## src/rtl/screen_scanout.sv

```systemverilog
// ---------------------------------------------------------------------------
// screen_scanout
//   Bitmapped monochrome video scanout. The design generates VGA-style timing
//   from the single clock, which is also the pixel clock. It fetches one
//   framebuffer word per WORD_W pixels from a single-port RAM with 1-cycle
//   read latency and shifts the word out LSB first (LSB = leftmost pixel).
//   CPU accesses share the RAM port. They are refused only in the display-slot
//   cycles that the scanout reserves.
//
//   Optional feature: define SCREEN_PALETTE_EN to enable the run-time palette.
//   In that build, fg_rgb/bg_rgb are sampled once per frame (h=0, last line)
//   and take effect from the next frame. Without the macro, the colours are
//   fixed at fg=12'hFFF and bg=12'h000.
//
// Ports
//   clk, reset            sole clock / synchronous active-high reset
//   cpu_load              1 = write strobe, 0 = read
//   cpu_addr, cpu_din     CPU word address / write data
//   cpu_busy              1 in display-slot cycles (CPU must hold request)
//   cpu_dout              read data, updated one cycle after accepted read
//   mem_addr, mem_we,
//   mem_wdata, mem_rdata  single-port RAM, 1-cycle read latency
//   h_sync, v_sync        active-low sync, registered
//   red, green, blue      4-bit colour, registered
//   fg_rgb, bg_rgb        palette inputs {R[11:8], G[7:4], B[3:0]}
// ---------------------------------------------------------------------------
module screen_scanout #(
  parameter int unsigned WORD_W   = 16,
  parameter int unsigned FB_W     = 512,
  parameter int unsigned FB_H     = 256,
  parameter int unsigned H_ACTIVE = 640,
  parameter int unsigned H_FP     = 16,
  parameter int unsigned H_SYNC   = 96,
  parameter int unsigned H_BP     = 48,
  parameter int unsigned V_ACTIVE = 480,
  parameter int unsigned V_FP     = 10,
  parameter int unsigned V_SYNC   = 2,
  parameter int unsigned V_BP     = 33,
  parameter int unsigned ADDR_W   = 13
) (
  input  logic              clk,
  input  logic              reset,
  input  logic              cpu_load,
  input  logic [ADDR_W-1:0] cpu_addr,
  input  logic [WORD_W-1:0] cpu_din,
  output logic              cpu_busy,
  output logic [WORD_W-1:0] cpu_dout,
  output logic [ADDR_W-1:0] mem_addr,
  output logic              mem_we,
  output logic [WORD_W-1:0] mem_wdata,
  input  logic [WORD_W-1:0] mem_rdata,
  output logic              h_sync,
  output logic              v_sync,
  output logic [3:0]        red,
  output logic [3:0]        green,
  output logic [3:0]        blue,
  input  logic [11:0]       fg_rgb,
  input  logic [11:0]       bg_rgb
);

  localparam int unsigned H_TOTAL = H_ACTIVE + H_FP + H_SYNC + H_BP;
  localparam int unsigned V_TOTAL = V_ACTIVE + V_FP + V_SYNC + V_BP;
  localparam int unsigned WPR     = FB_W / WORD_W;   // words per framebuffer row
  localparam int unsigned HW      = $clog2(H_TOTAL);
  localparam int unsigned VW      = $clog2(V_TOTAL);
  localparam int unsigned HS_LO   = H_ACTIVE + H_FP;
  localparam int unsigned HS_HI   = H_ACTIVE + H_FP + H_SYNC;
  localparam int unsigned VS_LO   = V_ACTIVE + V_FP;
  localparam int unsigned VS_HI   = V_ACTIVE + V_FP + V_SYNC;

  // Raster counters
  logic [HW-1:0] h;
  logic [VW-1:0] v;

  always_ff @(posedge clk) begin
    if (reset) begin
      h <= '0;
      v <= '0;
    end else if (h == HW'(H_TOTAL - 1)) begin
      h <= '0;
      v <= (v == VW'(V_TOTAL - 1)) ? '0 : v + 1'b1;
    end else begin
      h <= h + 1'b1;
    end
  end

  // Display-slot decode.
  // A slot sits two cycles before the first pixel of its word: one cycle of
  // RAM latency, then one cycle to register into the shifter. Looking at h+2
  // (mod H_TOTAL) gives the word column directly. When h+2 wraps, the slot
  // belongs to the following line, or to row 0 if this is the last line of
  // the frame.
  int unsigned hx, vx, hp2, row, slot_k;
  logic        slot_hit;
  logic [ADDR_W-1:0] scan_addr;

  always_comb begin
    hx  = 32'(h);
    vx  = 32'(v);
    hp2 = hx + 32'd2;
    row = vx;
    if (hp2 >= H_TOTAL) begin
      hp2 = hp2 - H_TOTAL;
      row = (vx == V_TOTAL - 1) ? 32'd0 : vx + 32'd1;
    end
    slot_k    = hp2 / WORD_W;
    slot_hit  = !reset && (hp2 % WORD_W == 32'd0) && (slot_k < WPR) && (row < FB_H);
    scan_addr = ADDR_W'(row * WPR + slot_k);
  end

  // Memory port arbitration: the scanout owns the port in slot cycles, and
  // the CPU owns it otherwise. Reset blocks CPU writes.
  logic accept;

  always_comb begin
    accept    = !slot_hit && !reset;
    cpu_busy  = slot_hit;
    mem_addr  = slot_hit ? scan_addr : cpu_addr;
    mem_we    = accept && cpu_load;
    mem_wdata = cpu_din;
  end

  // Palette
  logic [11:0] fg_q, bg_q;

`ifdef SCREEN_PALETTE_EN
  always_ff @(posedge clk) begin
    if (reset) begin
      fg_q <= 12'hFFF;
      bg_q <= 12'h000;
    end else if (h == '0 && v == VW'(V_TOTAL - 1)) begin
      fg_q <= fg_rgb;
      bg_q <= bg_rgb;
    end
  end
`else
  logic unused_palette;
  assign fg_q           = 12'hFFF;
  assign bg_q           = 12'h000;
  assign unused_palette = ^{fg_rgb, bg_rgb};
`endif

  // Fetch/read pipeline, pixel shifter and registered video outputs.
  // fetch_q and rd_q mark the cycle in which mem_rdata holds the word
  // requested one cycle earlier. They never coincide, because a slot cycle
  // is never an accepted CPU cycle.
  logic              fetch_q;
  logic              rd_q;
  logic [WORD_W-1:0] shifter;
  logic [11:0]       rgb_q;
  logic              in_fb;

  always_comb begin
    in_fb = (hx < FB_W) && (vx < FB_H) && (hx < H_ACTIVE) && (vx < V_ACTIVE);
  end

  always_ff @(posedge clk) begin
    if (reset) begin
      fetch_q  <= 1'b0;
      rd_q     <= 1'b0;
      shifter  <= '0;
      cpu_dout <= '0;
      rgb_q    <= '0;
      h_sync   <= 1'b1;
      v_sync   <= 1'b1;
    end else begin
      fetch_q <= slot_hit;
      rd_q    <= accept && !cpu_load;
      if (rd_q) begin
        cpu_dout <= mem_rdata;
      end
      // Loading the next word overrides the shift of the previous word's
      // last pixel. This keeps the pixel stream seamless across words.
      if (fetch_q) begin
        shifter <= mem_rdata;
      end else begin
        shifter <= shifter >> 1;
      end
      rgb_q  <= in_fb ? (shifter[0] ? fg_q : bg_q) : 12'h000;
      h_sync <= !((hx >= HS_LO) && (hx < HS_HI));
      v_sync <= !((vx >= VS_LO) && (vx < VS_HI));
    end
  end

  always_comb begin
    red   = rgb_q[11:8];
    green = rgb_q[7:4];
    blue  = rgb_q[3:0];
  end

endmodule
```

## config.mk

```make
export PLATFORM = ihp-sg13g2
export DESIGN_NAME = screen_scanout
export DESIGN_NICKNAME = d
export VERILOG_FILES = /design/src/rtl/screen_scanout.sv
export SDC_FILE = /design/constraint.sdc
export NUM_CORES = 1
export LEC_CHECK = 0
export ABC_AREA = 1
export BUFFER_PORTS_ARGS = -buffer_cell sg13g2_buf_2
export CAP_MARGIN = 20
export CORE_MARGIN = 30
export CORE_UTILIZATION = 54
export CTS_CLUSTER_DIAMETER = 100
export DETAILED_ROUTE_END_ITERATION = 7
export PLACE_DENSITY = 0.87
export SLEW_MARGIN = 20
export SYNTH_ARGS = -nofsm -noshare
export SYNTH_HDL_FRONTEND = slang
export SYNTH_SLANG_ARGS = --single-unit
```

## constraint.sdc

```tcl
create_clock -name clk -period 5.2 [get_ports clk]
set_input_delay 1.56 -clock clk [delete_from_list [all_inputs] [get_ports clk]]
set_output_delay 1.56 -clock clk [all_outputs]
set_load 0.03 [all_outputs]
```

# ---- Word-level counts from Yosys, hierarchy flattened
# Cells that the tools add are included.
dict set report op_classes {
  n_addsub 6
  reduce_logical 20
  n_eq_ne 2
  muxes 7
  n_lt_le_gt_ge 11
  bitwise_logic 2
}
# cell n
set ops {}
lappend ops {{$logic_not 32->1} 1}
lappend ops {{$mux 32} 1}
lappend ops {{$lt 10x10->1 const B} 3}
lappend ops {{$lt 10x9->1 const B} 3}
lappend ops {{$lt 28x6->1 const B} 1}
lappend ops {{$mux 11} 2}
lappend ops {{$add 10x1->10 const B} 2}
lappend ops {{$eq 10x10->1 const B} 2}
lappend ops {{$mux 15} 1}
lappend ops {{$add 13x13->13} 1}
lappend ops {{$mux 13} 1}
lappend ops {{$mux 12} 1}
lappend ops {{$sub 11x10->12 const B} 1}
lappend ops {{$add 10x1->11 const B} 1}
lappend ops {{$add 10x2->11 const B} 1}
lappend ops {{$ge 11x10->1 const B} 1}
lappend ops {{$logic_and 1x1->1} 11}
lappend ops {{$lt 11x9->1 const B} 1}
lappend ops {{$ge 10x10->1 const B} 1}
lappend ops {{$ge 10x9->1 const B} 1}
lappend ops {{$mux 10} 1}
lappend ops {{$reduce_or 2->1} 3}
lappend ops {{$logic_not 1->1} 5}
lappend ops {{$not 1->1} 2}
dict set report totals {
  reg_bits 68
}

# ---- Depth between registers and ports, before layout
# Gate-level depths: netlist of run 1.
dict set report logic_depth {
  depth_word 10
  mapped_depth 14
  depth_no_buf 14
}

# ---- Worst setup path before layout of run 1
# No wires, ideal clock.
dict set report synth_timing {
  path_type {input-to-output}
  startpoint {input reset}
  endpoint {output mem_addr[0]}
  slack_ps 1402
  t_required_ps 3640
  arrival_time_ps 2238
  stages 5
  n_path_buf 0
  cell_sequence {nor2_1 nand2_1 a21oi_2 inv_1 o21ai_1}
}
dict set report synth_via {
  elab_chain_len 5
}
# item line_no
set synth_lines {}
lappend synth_lines {{start, declared} 42} ;# input logic reset,
lappend synth_lines {{$logic_not 1->1} 107} ;# slot_hit = !reset && (hp2 % WORD_W == 32'd0) && (slot_k < WPR) && (row < FB_H);
lappend synth_lines {{$logic_and 1x1->1 (3 in a row)} 107}
lappend synth_lines {{$mux 13} 118} ;# mem_addr = slot_hit ? scan_addr : cpu_addr;
lappend synth_lines {{end, declared} 48} ;# output logic [ADDR_W-1:0] mem_addr,
# No other way between the ends.

# ---- Worst setup path after layout of run 1
dict set report layout_timing {
  startpoint {input reset}
  endpoint {output mem_addr[9]}
}
# Same word-level chain as after synthesis.

==> run_results.csv, run 1 <==
group,metric,value,unit
placed_design,portBuffers,76,
placed_design,dp_hpwl,9360,µm
logic_synthesis,syn_inst,384,
sta,fin_worst_skew,4.80,ps
placed_design,gp_congestion,0.529,
grt,grt-ovfl-total,0,
logic_synthesis,synth-seq-cells,57,
run,maxCapViolations,0,
sta,tightest_slew,534,ps
final_layout,syn_to_final_growth,24.3,%
worst_setup_path,crit_fanout,8,
floorplanning,initial_core_util,0.560,
grt,grtUsageTotal,0.0599,
worst_setup_path,required,3640,ps
drt,drt_iter0_drc,110,
grt,grt_max_degree,17,
sta,tns,0,ps
worst_setup_path,crit_slowest_cell,"buf_1",
clock_network,clock_latency,330,ps
floorplanning,core_area,9910,µm²
final_layout,fin_nets,587,
floorplanning,n_tap_cell,0,
sta,slew_headroom,0.787,
worst_setup_path,critical_path_class,"in -> out",
grt,grt_pass1_wl,17600,µm
logic_synthesis,syn_area_per_cell,14.5,µm²
power,p_leak,226,nW
grt,grt_pass1_vias,2717,
drt,vias,2742,
floorplanning,die-area,26100,µm²
worst_setup_path,cp-start-kind,"input pin",
sta,final-hold-violation-count,0,
grt,grtUsagemetal2,0.162,
sta,rsz0062_at_grt,"no",
drt,drc,0,
clock_network,cts_resized,0,
worst_setup_path,crit_arrival,2700,ps
drt,first_pass_iters,4,
clock_network,htreeDepth,4,
clock_network,cts_setup_buffers,0,
drt,wl_per_cell,21.9,µm
grt,busiest_layer,"Metal2",
grt,use_metal3,0.0855,
drt,ant_nets,0,
final_layout,drive_gt1_frac,0.200,
worst_setup_path,cp.buffers_inverters,4,
worst_hold_path,min_path_type,"reg -> reg",
clock_network,cts_num_sinks,57,
logic_synthesis,yosysUniqueCellTypes,26,
grt,antenna_found_initial,0,
sta,fmax,0.235,GHz
worst_setup_path,cp-end-kind,"primary output",
outcome,outcome,"finished, violations left",
clock_network,cts_buffers,17,
sta,drv_fanout,1,
sta,post-route-min-period,4260,ps
logic_synthesis,synthTopCellsByCount,"dfrbpq_1 (57), o21ai_1 (53), inv_1 (45)",
sta,final_max_slew_viol_count,0,
logic_synthesis,synth.area.top_cells,"dfrbpq_1 (50%), o21ai_1 (8.7%), a21oi_1 (6.7%)",
clock_network,path_clk_slew,30,ps
final_layout,layout.cells.non_filler,520,
floorplanning,io_pins,133,
sta,finalSetupViolCount,0,
logic_synthesis,yosysMostFrequentCell,"dfrbpq_1",
drt,vias_per_cell,5.27,
clock_network,cts_hold_buffers,0,
power,cellPowerDensity,149,nW/µm²
floorplanning,rows,26,
floorplanning,die_x,161,µm
clock_network,cts_tree,"done",
placed_design,dp_cells,496,
worst_setup_path,cp_slowest_stage_delay,220,ps
power,ir_drop,0.00431,V
worst_setup_path,crit_family,"buffers and inverters",
sta,post-route-period-util,0.819,
worst_setup_path,path_cells,"buf_2 > nor2_1 > nand2_1 > a21oi_2 > buf_1 > buf_1 > o21ai_1 > o21ai_1 > buf_2",
logic_synthesis,netlist_area,5550,µm²
drt,drt_wl_total,11400,µm
floorplanning,die_h,161,µm
final_layout,n_antenna_cell,0,
logic_synthesis,yosysWarnings,1,
logic_synthesis,yosysSeqAreaShare,0.503,
outcome,violations,"fanout limit",
logic_synthesis,netlist.area_leader.share,0.503,
grt,metal4_usage,0.000517,
logic_synthesis,synth.largest_area_cell,"dfrbpq_1",
clock_network,cts_root_buf,"buf_4",
clock_network,cts_max_path_buffers,2,
logic_synthesis,synth_flop_cell,"dfrbpq_1",
## cells in the final DEF (no fill, tap or decap), types with 2 or more instances in the layout
cell type / n
nor2b_1: 5
nand2_2: 2
nor4_1: 4
a21oi_1: 41
buf_1: 22
o21ai_1: 53
and2_1: 2
a21oi_2: 6
nor2_1: 34
nand4_1: 6
nand2_1: 39
xnor2_1: 9
dfrbpq_1: 57
buf_8: 16
tiehi: 57
nand3_1: 9
nand2b_1: 7
inv_1: 52
nor3_1: 13
buf_2: 76
and3_1: 2
nor2_2: 2
## final timing paths
path | startpoint | to | slack, ps | cells after the start
max | reset | mem_addr[9] | 940 | 9
min | shifter[0] | rgb_q[10] | 270 | 2
max reg2reg | h[3] | v[7] | 3360 | 8
min reg2reg | shifter[0] | rgb_q[10] | 270 | 2
## state kept, by name, indices dropped and copies added, names as in the netlist
name / count
v: 10
rd_q: 1
v_sync: 1
rgb_q: 1
cpu_dout: 16
h: 10
h_sync: 1
fetch_q: 1
shifter: 16
## stage by stage
stage	hold slack (ps)	cell area, µm²	worst slack, ps	util	power [W]
6_report	271	6900	944	0.697	0.00103
2_1_floorplan	249	5960	1400	-	0.000654
3_3_place_gp	261	6470	1000	0.653	0.000669
3_5_place_dp	267	6470	954	0.653	0.000670
4_1_cts	275	6900	948	0.697	0.00103
5_1_grt	300	6900	785	0.697	0.00106
## report_power, final
part / switching, W / internal [W]
Clock: 0.000128 / 0.000235
Sequential: 0.00000370 / 0.000603
Combinational: 0.0000376 / 0.0000203
## per-layer routing
layer | vias up | wire length, µm
Metal5 | - | 33
Metal4 | 2 | 305
Metal3 | 51 | 4500
Metal2 | 1198 | 6550
Metal1 | 1491 | -
## worst min-delay path, cell delays in order, from the launching register on
cell and delay (ps):
dfrbpq_1 170, nand2_1 40, nor4_1 30
## area by class of cell
type / count / area [µm²]
clock inverter: 7 / 38.1
multi-input combinational: 239 / 2170
inverter: 45 / 245
sequential: 57 / 2790
fill: 480 / 3010
timing repair buffer: 98 / 849
tie: 57 / 414
clock buffer: 17 / 392
## kinds of logic (layout without fill, tap and decap cells)
kind of cell / Yosys count / after routing / synth area share
compound gates: 102 / 102 / 0.174
xor+xnor: 10 / 10 / 0.0261
buf+inv: 87 / 167 / 0.105
flops: 57 / 57 / 0.503
other cells: 1 / 57 / 0.00131
simple gates: 127 / 127 / 0.191
(Power assumes the default switching activity.)
==> run 2: changes to the inputs <==
--- a/config.mk
+++ b/config.mk
@@ -9,10 +9,10 @@
 export BUFFER_PORTS_ARGS = -buffer_cell sg13g2_buf_2
 export CAP_MARGIN = 20
 export CORE_MARGIN = 30
-export CORE_UTILIZATION = 54
+export CORE_UTILIZATION = 45
 export CTS_CLUSTER_DIAMETER = 100
 export DETAILED_ROUTE_END_ITERATION = 7
-export PLACE_DENSITY = 0.87
+export PLACE_DENSITY = 0.77
 export SLEW_MARGIN = 20
 export SYNTH_ARGS = -nofsm -noshare
 export SYNTH_HDL_FRONTEND = slang
==> constraint.sdc (replaced) <==
create_clock -name clk -period 3.61 [get_ports clk]
set_input_delay 1.083 -clock clk [delete_from_list [all_inputs] [get_ports clk]]
set_output_delay 1.083 -clock clk [all_outputs]
set_load 0.03 [all_outputs]
==> run 2 against run 1 <==
Effect of this change: the flow still finishes with violations (fanout limit); register-to-register slack got worse by 1500 ps; global-route usage fell by 0.66 points; final area fell by 0.11%; final cell count fell by 0.19%; via count fell by 0.91%; largest power group unchanged.
==> run_results.csv, run 2 (synthesis gave the netlist of run 1 again) <==
group,metric,value,unit
final_layout,final_common_cell,"buf_2",
clock_network,cts_buffers,17,
clock_network,cts_tree,"done",
grt,grt_max_degree,17,
final_layout,drive_gt1_frac,0.200,
worst_setup_path,crit_arrival,2270,ps
clock_network,cts_root_buf,"buf_4",
power,p_leak,357,nW
final_layout,n_antenna_cell,0,
clock_network,cts_max_path_buffers,2,
worst_setup_path,r2r-end,"h[8]",
worst_setup_path,cp.depth,13,
placed_design,portBuffers,76,
sta,slew_headroom,0.788,
placed_design,gp_congestion,0.541,
final_layout,fin_nets,586,
outcome,outcome,"finished, violations left",
worst_setup_path,critPathLaunch,"v[0]",
power,power,0.00148,W
clock_network,cts_resized,0,
floorplanning,io_pins,133,
floorplanning,n_tap_cell,0,
worst_setup_path,reg2reg_slack,1830,ps
worst_hold_path,min_path_type,"reg -> reg",
sta,post-route-period-util,0.928,
outcome,violations,"fanout limit",
power,power_frac_clock,0.353,
final_layout,final_core_util,0.570,
worst_setup_path,path_cells,"nand2_2 > nor2_2 > nand4_1 > nor2_2 > nand3_1 > nand3b_1 > nand3_1 > a21oi_2 > buf_1 > buf_1 > nor2_1 > a21oi_1 > buf_2",
sta,drv_fanout,1,
power,cellPowerDensity,215,nW/µm²
floorplanning,core_area,12100,µm²
floorplanning,die_x,171,µm
sta,final_max_slew_viol_count,0,
final_layout,final_cell_mix,"buf_2 (76), dfrbpq_1 (57), tiehi (57)",
sta,finalSetupViolCount,0,
grt,grtUsageTotal,0.0533,
power,p_int,0.00124,W
clock_network,clock_latency,330,ps
final_layout,num-fill-cells,687,
grt,grt_pass1_vias,2665,
final_layout,largest_registers,"cpu_dout x16, shifter x16",
floorplanning,rows,29,
sta,fmax,0.298,GHz
sta,fin_worst_skew,4.19,ps
floorplanning,initial_core_util,0.459,
floorplanning,die-area,29300,µm²
worst_setup_path,cp-end-kind,"primary output",
worst_setup_path,crit_fanout,8,
drt,drt_iter0_drc,152,
clock_network,cts_setup_buffers,0,
sta,final-hold-violation-count,0,
sta,rsz0062_at_grt,"no",
worst_setup_path,critical_path_class,"reg -> out",
clock_network,htreeDepth,4,
run,maxCapViolations,0,
drt,vias,2717,
power,ir_drop,0.00151,V
grt,antenna_found_initial,0,
sta,tns,0,ps
power,p_comb_frac,0.056,
drt,vias_per_cell,5.24,
worst_setup_path,crit_slowest_cell,"nand4_1",
worst_setup_path,cp_slowest_stage_delay,270,ps
drt,drt_wl_total,11400,µm
final_layout,seq_area,2790,µm²
grt,grt-ovfl-total,0,
clock_network,cts_num_sinks,57,
power,sequentialPowerShare,0.591,
grt,grt_pass1_wl,17200,µm
sta,tightest_slew,531,ps
worst_setup_path,crit_family,"simple AND/OR/NAND/NOR gates",
placed_design,dp_hpwl,9300,µm
clock_network,path_clk_slew,30,ps
final_layout,syn_to_final_growth,24.2,%
drt,drc,0,
worst_setup_path,reg2reg_depth,8,
worst_setup_path,cp.buffers_inverters,3,
worst_setup_path,required,2530,ps
power,power.switching,0.000243,W
clock_network,cts_hold_buffers,0,
drt,ant_nets,0,
worst_setup_path,worstReg2RegStart,"h[2]",
final_layout,multi_input_area,2170,µm²
power,switching_share,0.164,
worst_setup_path,critical_path.endpoint,"mem_addr[3]",
drt,wl_per_cell,22.0,µm
drt,first_pass_iters,4,
sta,post-route-min-period,3350,ps
worst_setup_path,cp-start-kind,"flop",
floorplanning,die_h,171,µm
==> run 2: cell types whose count changed in the layout (fill, tap and decap cells not counted) <==
cell | before | now
buf_1 | 22 | 21
==> run 2: area by class of cell <==
class,instances,area share
clock buffers,17,0.0569
clock inverters,7,0.00553
inverters,45,0.0355
multi-input cells,239,0.315
flip-flops and latches,57,0.405
tie cells,57,0.0600
repair buffers,97,0.122
==> run 2: how the worst min path moves through the flow <==
stage                      to  cells after the start  slack (ps)  startpoint
CTS                 rgb_q[10]                      2         280  shifter[0]
detailed placement  rgb_q[10]                      2         270  shifter[0]
floorplan           rgb_q[10]                      2         250  shifter[0]
global placement    rgb_q[10]                      2         260  shifter[0]
finish              rgb_q[10]                      2         280  shifter[0]
global route        rgb_q[10]                      2         290  shifter[0]
==> run 2: routing by layer <==
metal / share of wire / vias to the layer above / wire length [µm] / global-route usage
Metal1: - / 1495 / - / -
Metal2: 0.59 / 1166 / 6760 / 0.143
Metal3: 0.39 / 56 / 4500 / 0.0769
Metal4: 0.015 / 0 / 175 / 0.000617
Metal5: 0 / - / 0 / 0
==> run 2: worst min-delay path, stage by stage (launching register included) <==
cell	delay (ps)
dfrbpq_1	170
nand2_1	40
nor4_1	40
==> run 2: metrics by stage <==
| stage | hold WS, ps | setup slack, ps | instance area, µm² | instances |
|---|---|---|---|---|
| after floorplan | 249 | 766 | 5960 | 440 |
| after global placement | 263 | 494 | 6460 | 495 |
| after detailed placement | 268 | 447 | 6460 | 495 |
| after CTS | 278 | 257 | 6890 | 519 |
| after global routing | 286 | 16.8 | 6890 | 519 |
| final | 275 | 258 | 6890 | 519 |
==> run 2: power groups by stage <==
| stage | clock network, W | registers (W) | logic [W] |
|---|---|---|---|
| after global routing | 0.000565 | 0.000875 | 0.0000921 |
| after detailed placement | 0 | 0.000882 | 0.0000829 |
| after floorplan | 0 | 0.000891 | 0.0000509 |
| final | 0.000523 | 0.000874 | 0.0000826 |
| after CTS | 0.000536 | 0.000874 | 0.0000832 |
| after global placement | 0 | 0.000882 | 0.0000818 |
==> run 3: changes to the inputs <==
--- a/config.mk
+++ b/config.mk
@@ -9,10 +9,11 @@
 export BUFFER_PORTS_ARGS = -buffer_cell sg13g2_buf_2
 export CAP_MARGIN = 20
 export CORE_MARGIN = 30
-export CORE_UTILIZATION = 45
+export CORE_UTILIZATION = 40
 export CTS_CLUSTER_DIAMETER = 100
 export DETAILED_ROUTE_END_ITERATION = 7
-export PLACE_DENSITY = 0.77
+export PLACE_DENSITY = 0.7
+export SKIP_LAST_GASP = 1
 export SLEW_MARGIN = 20
 export SYNTH_ARGS = -nofsm -noshare
 export SYNTH_HDL_FRONTEND = slang
==> run 3 against run 2 <==
Effect of this change: the run still ends with fanout limit unresolved; critical endpoint is now mem_addr[11]; final cell count grew 0.19%; total power grew 0.10%; flip-flop and latch count unchanged; die area grew 8.0%; wire length decreased by 1.2%; critical path type unchanged; largest power group unchanged; hold slack worse by 9.0 ps; core utilization fell by 6.7 points.
==> run_results.csv, run 3 (synthesis gave the netlist of run 1 again) <==
group,metric,value,unit
final_layout,syn_to_final_growth,24.3,%
placed_design,portBuffers,76,
worst_setup_path,critical_path_class,"reg -> out",
floorplanning,die_h,178,µm
drt,drt_wl_total,11300,µm
drt,drc,0,
worst_setup_path,cp-end-kind,"primary output",
grt,grt_max_degree,17,
power,p_leak,451,nW
drt,vias_per_cell,5.15,
drt,vias,2679,
placed_design,placed_area,6470,µm²
sta,fin_worst_skew,4.32,ps
sta,final-hold-violation-count,0,
worst_hold_path,whs_endpoint,"rgb_q[10]",
sta,rsz0062_at_grt,"no",
grt,grtUsageTotal,0.0494,
floorplanning,io_pins,133,
worst_setup_path,r2r-end,"v[7]",
final_layout,num-fill-cells,848,
final_layout,final_area,6900,µm²
final_layout,seq_area,2790,µm²
worst_hold_path,min_from,"shifter[0]",
final_layout,final_core_util,0.503,
worst_setup_path,crit_slowest_cell,"nand4_1",
floorplanning,die_x,178,µm
worst_setup_path,path_cells,"nand2_2 > nor2_2 > nand4_1 > nor2_2 > nand3_1 > nand3b_1 > nand3_1 > a21oi_2 > buf_2 > buf_1 > o21ai_1 > buf_2",
clock_network,htreeDepth,4,
sta,drv_fanout,1,
sta,post-route-min-period,3300,ps
final_layout,drive_gt1_frac,0.204,
worst_setup_path,cp-start-kind,"flop",
final_layout,n_antenna_cell,0,
final_layout,fin_nets,587,
worst_setup_path,crit_fanout,8,
outcome,violations,"fanout limit",
grt,grt_pass1_vias,2692,
sta,timing.final.ws_setup,306,ps
drt,first_pass_iters,4,
floorplanning,n_tap_cell,0,
final_layout,largest_registers,"cpu_dout x16, shifter x16",
worst_setup_path,cp_slowest_stage_delay,250,ps
worst_setup_path,worstReg2RegStart,"h[2]",
clock_network,cts_num_sinks,57,
grt,antenna_found_initial,0,
worst_hold_path,hold_depth,2,
clock_network,path_clk_slew,30,ps
placed_design,gp_congestion,0.541,
final_layout,final_common_cell,"buf_2",
floorplanning,core_area,13700,µm²
sta,tightest_slew,519,ps
outcome,outcome,"finished, violations left",
floorplanning,rows,31,
final_layout,final_cell_mix,"buf_2 (78), dfrbpq_1 (57), tiehi (57)",
placed_design,dp_hpwl,9220,µm
worst_hold_path,min_path_type,"reg -> reg",
placed_design,dpl_worst_slack,467,ps
clock_network,cts_buffers,17,
clock_network,clock_latency,330,ps
sta,slew_headroom,0.793,
power,power,0.00148,W
worst_setup_path,required,2530,ps
clock_network,cts_tree,"done",
worst_setup_path,crit_arrival,2220,ps
clock_network,cts_hold_buffers,0,
clock_network,cts_root_buf,"buf_4",
worst_setup_path,reg2reg_depth,8,
power,cellPowerDensity,215,nW/µm²
sta,tns,0,ps
grt,grt_pass1_wl,17400,µm
worst_setup_path,reg2reg_slack,1830,ps
sta,finalSetupViolCount,0,
clock_network,cts_resized,0,
floorplanning,initial_core_util,0.405,
clock_network,cts_setup_buffers,0,
run,maxCapViolations,0,
sta,fmax,0.303,GHz
drt,ant_nets,0,
grt,grt-ovfl-total,0,
drt,drt_iter0_drc,104,
drt,wl_per_cell,21.7,µm
power,ir_drop,0.00187,V
clock_network,cts_max_path_buffers,2,
sta,post-route-period-util,0.915,
final_layout,multi_input_area,2170,µm²
sta,final_max_slew_viol_count,0,
floorplanning,die-area,31600,µm²
run 3: area by class of cell:
type,count,area share
multi-input combinational,239,0.314
tie,57,0.0599
sequential,57,0.404
clock inverter,7,0.00552
inverter,45,0.0355
clock buffer,17,0.0568
timing repair buffer,98,0.124
run 3: power by group:
part / internal [W] / switching, W / total (W)
Clock: 0.000338 / 0.000185 / 0.000524
Combinational: 0.0000291 / 0.0000541 / 0.0000832
Sequential: 0.000869 / 0.00000522 / 0.000874
Total: 0.00124 / 0.000245 / 0.00148
run 3: per-layer routing:
layer	global-route usage	wire, µm	up-vias
Metal3	0.0714	4390	40
Metal4	0.00128	188	0
Metal2	0.132	6730	1146
Metal1	-	-	1493
Metal5	0	0	-
run 3: worst max-delay path by stage:
stage          startpoint  slack (ps)           end  cells after the start
5_1_grt              v[0]          50  mem_addr[11]                     12
3_5_place_dp        reset         470  mem_addr[11]                      8
3_3_place_gp        reset         480  mem_addr[11]                      8
4_1_cts              h[4]         280  mem_addr[11]                     12
6_report             v[0]         310  mem_addr[11]                     12
2_1_floorplan       reset         770   mem_addr[0]                      5
run 3: worst max-delay path: cells and delay by family (launching register included):
kind,cells,cell delay (ps)
AO/OA/AOI/OAI,2,290
buffers and inverters,3,430
flip-flops,1,240
AND/OR/NAND/NOR,7,940
run 3: metrics by stage:
stage                     cells  hold slack (ps)
after floorplan             440              249
after global placement      496              263
after detailed placement    496              261
after CTS                   520              269
after global routing        520              289
final                       520              266
